==> src/rtl/pdp11_trace_buffer.sv <==
// Execution-trace capture for the pdp11 core: circular buffer of
// {fetch, istate, psw, pc, stamp} with arm / pc-trigger / halt control.
module pdp11_trace_buffer #(
    parameter int DEPTH        = 64,
    parameter int ISTATE_W     = 4,
    parameter int HALT_ISTATE  = 0,
    parameter int FETCH_ISTATE = 1,
    parameter int POST_TRIG    = 16,
    localparam int AW          = $clog2(DEPTH),
    localparam int EW          = 49 + ISTATE_W
) (
    input  logic                clk,
    input  logic                reset,
    input  logic                arm,
    input  logic                sample,
    input  logic [15:0]         pc,
    input  logic [15:0]         psw,
    input  logic [ISTATE_W-1:0] istate,
    input  logic                trig_en,
    input  logic [15:0]         trig_pc,
    input  logic [AW-1:0]       rd_addr,
    input  logic                rd_en,
    output logic [EW-1:0]       rd_data,
    output logic                rd_valid,
    output logic                busy,
    output logic                done,
    output logic                triggered,
    output logic                halted,
    output logic [AW:0]         count,
    output logic [31:0]         cycle_count
);

    if (DEPTH < 4 || DEPTH > 4096 || (DEPTH & (DEPTH - 1)) != 0) begin : g_bad_depth
        $error("pdp11_trace_buffer: DEPTH must be a power of two in 4..4096");
    end
    if (POST_TRIG < 0 || POST_TRIG >= DEPTH) begin : g_bad_post
        $error("pdp11_trace_buffer: POST_TRIG must be below DEPTH");
    end

    localparam logic [ISTATE_W-1:0] HALT_V  = ISTATE_W'(HALT_ISTATE);
    localparam logic [ISTATE_W-1:0] FETCH_V = ISTATE_W'(FETCH_ISTATE);
    localparam logic [AW-1:0]       POST_V  = AW'(POST_TRIG);
    localparam logic [AW:0]         FULL    = (AW + 1)'(DEPTH);

    typedef enum logic [1:0] {
        S_IDLE,
        S_ARMED,
        S_POST,
        S_DONE
    } state_t;

    state_t        state_q, state_d;
    logic [AW:0]   count_q, count_d;
    logic [AW-1:0] wr_ptr_q, wr_ptr_d;
    logic [AW-1:0] post_q, post_d;
    logic          trig_q, trig_d;
    logic          halt_q, halt_d;
    logic          busy_q, busy_d;
    logic          done_q, done_d;
    logic [31:0]   cyc_q, cyc_d;
    logic          rd_valid_q, rd_valid_d;
    logic          rd_zero_q, rd_zero_d;

    logic          cap;
    logic          hit;
    logic          hlt;
    logic          we;
    logic [EW-1:0] wdata;
    logic [AW-1:0] phys;
    logic [EW-1:0] ram_q;
    logic [EW-1:0] mem [DEPTH];

    always_comb begin
        state_d    = state_q;
        count_d    = count_q;
        wr_ptr_d   = wr_ptr_q;
        post_d     = post_q;
        trig_d     = trig_q;
        halt_d     = halt_q;
        we         = 1'b0;
        cyc_d      = cyc_q + 32'd1;
        rd_valid_d = rd_en;
        rd_zero_d  = rd_zero_q;
        if (rd_en) begin
            rd_zero_d = ({1'b0, rd_addr} >= count_q);
        end

        cap   = (state_q == S_ARMED || state_q == S_POST) && sample && !arm;
        hit   = trig_en && (pc == trig_pc);
        hlt   = (istate == HALT_V);
        wdata = {istate == FETCH_V, istate, psw, pc, cyc_q[15:0]};

        // arm wins over everything, including a capture in the same cycle
        if (arm) begin
            state_d  = S_ARMED;
            count_d  = '0;
            wr_ptr_d = '0;
            post_d   = '0;
            trig_d   = 1'b0;
            halt_d   = 1'b0;
        end else if (cap) begin
            we       = 1'b1;
            wr_ptr_d = wr_ptr_q + AW'(1);
            if (count_q != FULL) begin
                count_d = count_q + (AW + 1)'(1);
            end
            if (state_q == S_ARMED && hit) begin
                trig_d = 1'b1;
                if (POST_TRIG == 0) begin
                    state_d = S_DONE;
                end else begin
                    state_d = S_POST;
                    post_d  = POST_V;
                end
            end else if (state_q == S_POST) begin
                post_d = post_q - AW'(1);
                if (post_q == AW'(1)) begin
                    state_d = S_DONE;
                end
            end
            if (hlt) begin
                halt_d  = 1'b1;
                state_d = S_DONE;
            end
        end

        busy_d = (state_d == S_ARMED) || (state_d == S_POST);
        done_d = (state_d == S_DONE);
        phys   = ((count_q == FULL) ? wr_ptr_q : '0) + rd_addr;
    end

    always_ff @(posedge clk or posedge reset) begin
        if (reset) begin
            state_q    <= S_IDLE;
            count_q    <= '0;
            wr_ptr_q   <= '0;
            post_q     <= '0;
            trig_q     <= 1'b0;
            halt_q     <= 1'b0;
            busy_q     <= 1'b0;
            done_q     <= 1'b0;
            cyc_q      <= '0;
            rd_valid_q <= 1'b0;
            rd_zero_q  <= 1'b1;
        end else begin
            state_q    <= state_d;
            count_q    <= count_d;
            wr_ptr_q   <= wr_ptr_d;
            post_q     <= post_d;
            trig_q     <= trig_d;
            halt_q     <= halt_d;
            busy_q     <= busy_d;
            done_q     <= done_d;
            cyc_q      <= cyc_d;
            rd_valid_q <= rd_valid_d;
            rd_zero_q  <= rd_zero_d;
        end
    end

    // Read-first RAM: a read of the slot being overwritten returns the old entry
    always_ff @(posedge clk) begin
        if (we) begin
            mem[wr_ptr_q] <= wdata;
        end
        if (rd_en) begin
            ram_q <= mem[phys];
        end
    end

    assign rd_data     = rd_zero_q ? '0 : ram_q;
    assign rd_valid    = rd_valid_q;
    assign busy        = busy_q;
    assign done        = done_q;
    assign triggered   = trig_q;
    assign halted      = halt_q;
    assign count       = count_q;
    assign cycle_count = cyc_q;

endmodule
==> config.mk <==
export PLATFORM = ihp-sg13g2
export DESIGN_NAME = pdp11_trace_buffer
export DESIGN_NICKNAME = d
export VERILOG_FILES = /design/src/rtl/pdp11_trace_buffer.sv
export SDC_FILE = /design/constraint.sdc
export NUM_CORES = 2
export LEC_CHECK = 0
export BUFFER_PORTS_ARGS = -buffer_cell sg13g2_buf_2
export CORE_ASPECT_RATIO = 0.5
export CORE_MARGIN = 25
export CORE_UTILIZATION = 35
export DETAILED_ROUTE_END_ITERATION = 6
export GPL_ROUTABILITY_DRIVEN = 0
export PLACE_DENSITY = 0.51
export SYNTH_ARGS = -nofsm -noshare
export SYNTH_HDL_FRONTEND = slang
export SYNTH_SLANG_ARGS = --single-unit
==> constraint.sdc <==
create_clock -name clk -period 2.7 [get_ports clk]
set_input_delay 0.27 -clock clk [delete_from_list [all_inputs] [get_ports clk]]
set_output_delay 0.27 -clock clk [all_outputs]
set_load 0.02 [all_outputs]
After elaboration in Yosys (flattened, before gate mapping)
Memories as Yosys holds them, arrays and structs flattened. A register that Yosys moved wholly into a read port is not among the register bits.
Cells that the tools add are included.
{"block": "classes", "add_sub_neg": 5, "n_mul": 0, "div_mod_pow": 0, "magnitude_cmp": 1, "eq_ne": 10, "shift": 0, "muxes": 27, "bitwise": 0, "n_reduce_logical": 17}
{"cell": "53-bit 2-to-1 mux", "n": 1}
{"cell": "6-bit 2-to-1 mux", "n": 7}
{"cell": "32-bit by 1-bit adder with 32-bit output (second input constant)", "n": 1}
{"cell": "7-bit 2-to-1 mux", "n": 3}
{"cell": "16-bit == test", "n": 1}
{"cell": "2-bit 2-to-1 mux", "n": 6}
{"cell": "1-bit 2-to-1 mux", "n": 10}
{"cell": "2-bit AND reduction", "n": 4}
{"cell": "2-bit nonzero test", "n": 4}
{"cell": "7-bit by 1-bit adder with 7-bit output (second input constant)", "n": 1}
{"cell": "7-bit == test (second input constant)", "n": 1}
{"cell": "6-bit by 7-bit >= comparator with 1-bit output", "n": 1}
{"cell": "7-bit inequality test (second input constant)", "n": 1}
{"cell": "6-bit by 1-bit adder with 6-bit output (second input constant)", "n": 1}
{"cell": "6-bit adder", "n": 1}
{"cell": "2-bit == test (second input constant)", "n": 3}
{"cell": "6-bit by 1-bit == test with 1-bit output (second input constant)", "n": 1}
{"cell": "6-bit by 1-bit subtractor with 6-bit output (second input constant)", "n": 1}
{"cell": "2-bit by 1-bit == test with 1-bit output (second input constant)", "n": 2}
{"cell": "4-bit by 1-bit == test with 1-bit output (second input constant)", "n": 1}
{"cell": "1-bit logical AND", "n": 4}
{"cell": "4-bit zero test", "n": 1}
{"cell": "3-bit nonzero test", "n": 1}
{"cell": "1-bit logical OR", "n": 2}
{"cell": "1-bit zero test", "n": 1}
{"block": "totals", "ff_bits": 59, "latchBits": 0, "mem_bits_rw": 3392, "romBits": 0, "inputBits": 64, "out_inout_bits": 97, "wordCells": 72, "n_memories": 1}
{"memory": "mem", "depth": 64, "word_bits": 53, "rd": 1, "rd_clocked_by_memory_dff": 1, "write_ports": 1, "line_no": "71", "text": "logic [EW-1:0] mem [DEPTH];"}

Longest topological paths before layout
{"block": "depth", "ltp_word": 9, "mapped_depth": 18, "ltp_nobuf": 9}

Worst setup path after synthesis
OpenSTA, ideal clock, no wires.
{"block": "synth_path", "path_type": "input port to flip-flop", "startpoint": "input rd_addr[0]", "endpoint": "register ram_q[28], read port of mem", "setup_ns": 0.119, "arrival_ns": 1.882, "required_time_ns": 2.581, "setup_slack_ns": 0.699, "cell_stages": 16, "path_buffers": 7, "path_cell_list": "buf_4 > a22oi_1 > buf_4 > o21ai_1 > buf_8 > nand4_1 > buf_4 > and3_1 > buf_4 > nor2_2 > buf_16 > buf_16 > mux4_1 > nor3_1 > a221oi_1 > a21o_1"}
{"block": "synth_between", "elab_chain_cells": 1}
{"item": "start: declaration", "line_no": "21", "text": "input logic [AW-1:0] rd_addr,"}
{"item": "6-bit adder", "line_no": "129", "text": "phys = ((count_q == FULL) ? wr_ptr_q : '0) + rd_addr;"}
{"item": "end: declaration", "line_no": "70", "text": "logic [EW-1:0] ram_q;"}
No other way between the ends.
A chain may end at the register's enable or synchronous reset.

Final worst setup path
{"block": "layout_path", "startpoint": "register wr_ptr_q[1]", "endpoint": "register ram_q[4], read port of mem"}
{"block": "layout_between", "elab_chain_cells": 2}
{"item": "start: declaration", "line_no": "54", "text": "logic [AW-1:0] wr_ptr_q, wr_ptr_d;"}
{"item": "start signal: assignment", "line_no": "148", "text": "wr_ptr_q <= wr_ptr_d;"}
{"item": "6-bit 2-to-1 mux", "line_no": "129"}
{"item": "6-bit adder", "line_no": "129"}
No other way between the ends.

==> flow_summary.yaml <==
cells_and_area:
  area_delta_synth_final_pct: 20.0
  fin_nets: 15800
  postLayoutCoreUtil_pct: 42.3
  final_layout_size_suffix_gt1_share_pct: 10.8
clock_tree:
  numCtsBuffers: 511
  clkSlewWorstSetupHoldPaths_ps: 30
  worstSkewPairLatency_ps: 500
  cts_h_tree_depth: 6
  clock_path_buffers: 4
  cts_sinks: 3504
  tritoncts: "done"
  clockRootBuffer: "sg13g2_buf_16"
placement:
  pre_cts_slack_ps: -423
  portBuffers: 160
  detailed_place_hpwl_mm: 532
worst_hold_path:
  worstHoldPathType: "register to register"
pwr:
  power_leakage_uw: 32.8
  finalPower_uw: 122000
  irDropWorstVdd_mv: 15.1
  power-per-cell-area_mw_per_mm2: 342
floorplanning:
  io_pins: 161
  cell_rows: 171
  die-width_mm: 1.35
  well_tap_count: 0
  start_util_pct: 35.3
  core_area_mm2: 0.841
  die-area_mm2: 0.948
  floorplan_die_height_um: 701
yosys:
  post_synth_most_frequent_cells: "sg13g2_mux2_1, sg13g2_dfrbpq_1, sg13g2_mux4_1"
  synth-compound-area-share_pct: 1.83
  synthMuxAreaShare_pct: 32.0
  synth_warn: 1
  synth.top_cells.by_area: "sg13g2_dfrbpq_1, sg13g2_mux2_1, sg13g2_mux4_1, sg13g2_buf_4, sg13g2_buf_1"
  yosys_register_bits: 3504
  syn_area_per_cell_um2: 27.6
  synth_sequential_area_ratio_pct: 57.8
  synthesis.area_mm2: 0.297
  combinational_family_with_the_most_area_after_synthesis: "multiplexers"
  synth_top_area_share_pct: 57.8
  most_used_flip_flop_cell_after_synthesis: "sg13g2_dfrbpq_1"
  post_synth_inst_count: 10700
  synth-simple-area-share_pct: 2.88
  synth-xor-area-share_pct: 0.342
  post_synth_num_cell_types: 36
  synth_largest_area_cell: "sg13g2_dfrbpq_1"
  synthMostInstantiatedCell: "sg13g2_mux2_1"
worst_setup_path:
  r2r-start: "wr_ptr_q[1]$_DFFE_PP0P_"
  path_class: "register to register"
  crit_path_cell_trace: "a22oi_1, o21ai_1, buf_2, a221oi_1, buf_1, mux2_1, a21o_2, buf_8, nand2_2, buf_8, buf_8, buf_1, or2_1, nand3_1, o21ai_1"
  critPathArrivalTime_ps: 2960
  timing.critical_path.fanout_max: 8
  ff2ff_setup_slack_ps: 80
  worst_r2r_path_depth: 15
  worstSetupEndpoint: "ram_q[4]$_DFFE_PP_"
  critical_path.most_common_cell: "sg13g2_buf_8"
  worstSetupStartpointType: "register"
  critical_path.startpoint: "wr_ptr_q[1]$_DFFE_PP0P_"
  timing.critical_path.required_ps: 3040
  setup.worst_path.end_class: "register"
  slowest_library_cell_on_the_worst_path: "sg13g2_nand3_1"
  timing.critical_path.slowest_cell_delay_ps: 410
  worstReg2RegEnd: "ram_q[4]$_DFFE_PP_"
status:
  run_status: "finished, violations left"
  violations: "max-fanout violations"
timing:
  hold_viol: 0
  achievable-frequency_ghz: 0.381
  timing.final.crit_period_ps: 2620
  finalCritPeriodShare_pct: 97.1
  worstMarginPinSlew_ps: 631
  hold_slack_ps: 276
  finalSetupViolations: 0
  fanout_violations: 1
  clock_skew_ps: 23.8
  grt_setup_unrepaired: "yes"
  final_max_slew_viol_count: 0
  slew-limit-headroom_pct: 74.9
  postLayoutSetupSlackWorst_ps: 78.7
  timing.setup.tns_ps: 0
global_route:
  grt_util_all_layers_pct: 9.06
  grt_pass1_wl_mm: 964
  global_route.overflow_total: 0
  antenna_found_initial: 12
  grt_start_max_net_pins: 9
  number_of_global_route_vias_before_repair: 106000
drt:
  average_wire_per_standard_cell_um: 43.9
  antenna_violating_nets_post_route: 0
  wl_metal4_mm: 5.83
  routedLengthmetal2_mm: 323
  detailedRoute.firstIterationViolations: 3852
  dr.pass1.iters: 5
  post-route-drc-count: 0
  total_vias_in_the_final_route: 94400
  vias_per_cell: 5.98
  total_wirelength_of_the_detailed_routed_design_mm: 693
  routed-wl-metal3_mm: 363
job:
  timing.max_cap.violations: 0
worst min-delay path by stage:
stage / start / depth (start not counted) / endpoint / slack [ps]
6_report: cycle_count[31]$_DFF_PP0_ / 1 / cycle_count[31]$_DFF_PP0_ / 280
5_1_grt: arm / 3 / state_q[1]$_DFF_PP0_ / 20
4_1_cts: trig_pc[11] / 7 / post_q[0]$_DFFE_PP0P_ / 7
3_5_place_dp: cycle_count[31]$_DFF_PP0_ / 1 / cycle_count[31]$_DFF_PP0_ / 270
3_3_place_gp: cycle_count[31]$_DFF_PP0_ / 1 / cycle_count[31]$_DFF_PP0_ / 270
2_1_floorplan: mem[10][0]$_DFFE_PP_ / 2 / mem[10][0]$_DFFE_PP_ / 260
layout make-up:
| class | instances | area [um^2] |
|---|---|---|
| Antenna cell | 1 | 5.44 |
| Clock buffer | 521 | 23600 |
| Fill cell | 47800 | 485000 |
| Inverter | 22 | 120 |
| Multi-Input combinational cell | 5956 | 110000 |
| Sequential cell | 3504 | 172000 |
| Tie cell | 3445 | 25000 |
| Timing Repair Buffer | 2344 | 25500 |
critical path, delay by kind of cell (launching register included):
kind / cells / cell delay (ps)
simple gates: 3 / 550
mux: 1 / 180
flops: 1 / 210
compound gates: 5 / 850
buf+inv: 6 / 670
sequential cells by signal (all words and copies together) (netlist names):
register,flops
busy,1
count,7
cycle_count,32
done,1
halted,1
mem,3392
post_q,6
ram_q,53
rd_valid,1
rd_zero_q,1
state_q,2
triggered,1
wr_ptr_q,6
logic make-up after synthesis:
logic type	Yosys count
multiplexers	4358
flip-flops	3504
buffers and inverters	1274
AND/OR/NAND/NOR	1008
AO/OA/AOI/OAI	520
XOR/XNOR	70
other	1
cells in the final DEF, fill, tap and decap left out, types with 169 or more instances in the layout:
| cell type | count |
|---|---|
| sg13g2_buf_4 | 209 |
| sg13g2_mux2_1 | 3562 |
| sg13g2_buf_1 | 1218 |
| sg13g2_buf_16 | 561 |
| sg13g2_buf_2 | 587 |
| sg13g2_mux4_1 | 795 |
| sg13g2_nand3_1 | 169 |
| sg13g2_buf_8 | 244 |
| sg13g2_nand2_1 | 426 |
| sg13g2_o21ai_1 | 214 |
| sg13g2_a22oi_1 | 212 |
| sg13g2_dfrbpq_1 | 3502 |
| sg13g2_tiehi | 3445 |
power breakdown:
group,internal (uW),switching (uW)
clock,28000,16000
combinational,2740,2760
sequential,71700,446
total,102000,19200
through the flow:
| step | instances | cell area [um^2] |
|---|---|---|
| final | 15800 | 356000 |
| after global routing | 15800 | 356000 |
| after CTS | 15700 | 354000 |
| after detailed placement | 15100 | 329000 |
| after global placement | 15100 | 329000 |
| after floorplan | 14200 | 322000 |
per-layer routing:
layer | up-vias | global-route usage [%] | share of wire [%]
Metal5 | - | 0.0470 | 0.17
Metal4 | 31 | 0.0593 | 0.84
Metal3 | 741 | 17.6 | 52
Metal2 | 44200 | 18.5 | 47
Metal1 | 49500 | - | -
repair_timing:
| action | 4_1_cts | 5_1_grt |
|---|---|---|
| gates cloned | 0 | 0 |
| setup endpoints to repair | 85 | 65 |
| gates resized for setup | 63 | 171 |
| hold endpoints to repair | 208 | 2 |
| hold buffers | 44 | 3 |
| setup buffers | 16 | 72 |
| pin swaps | 34 | 88 |
(Power assumes the default switching activity.)
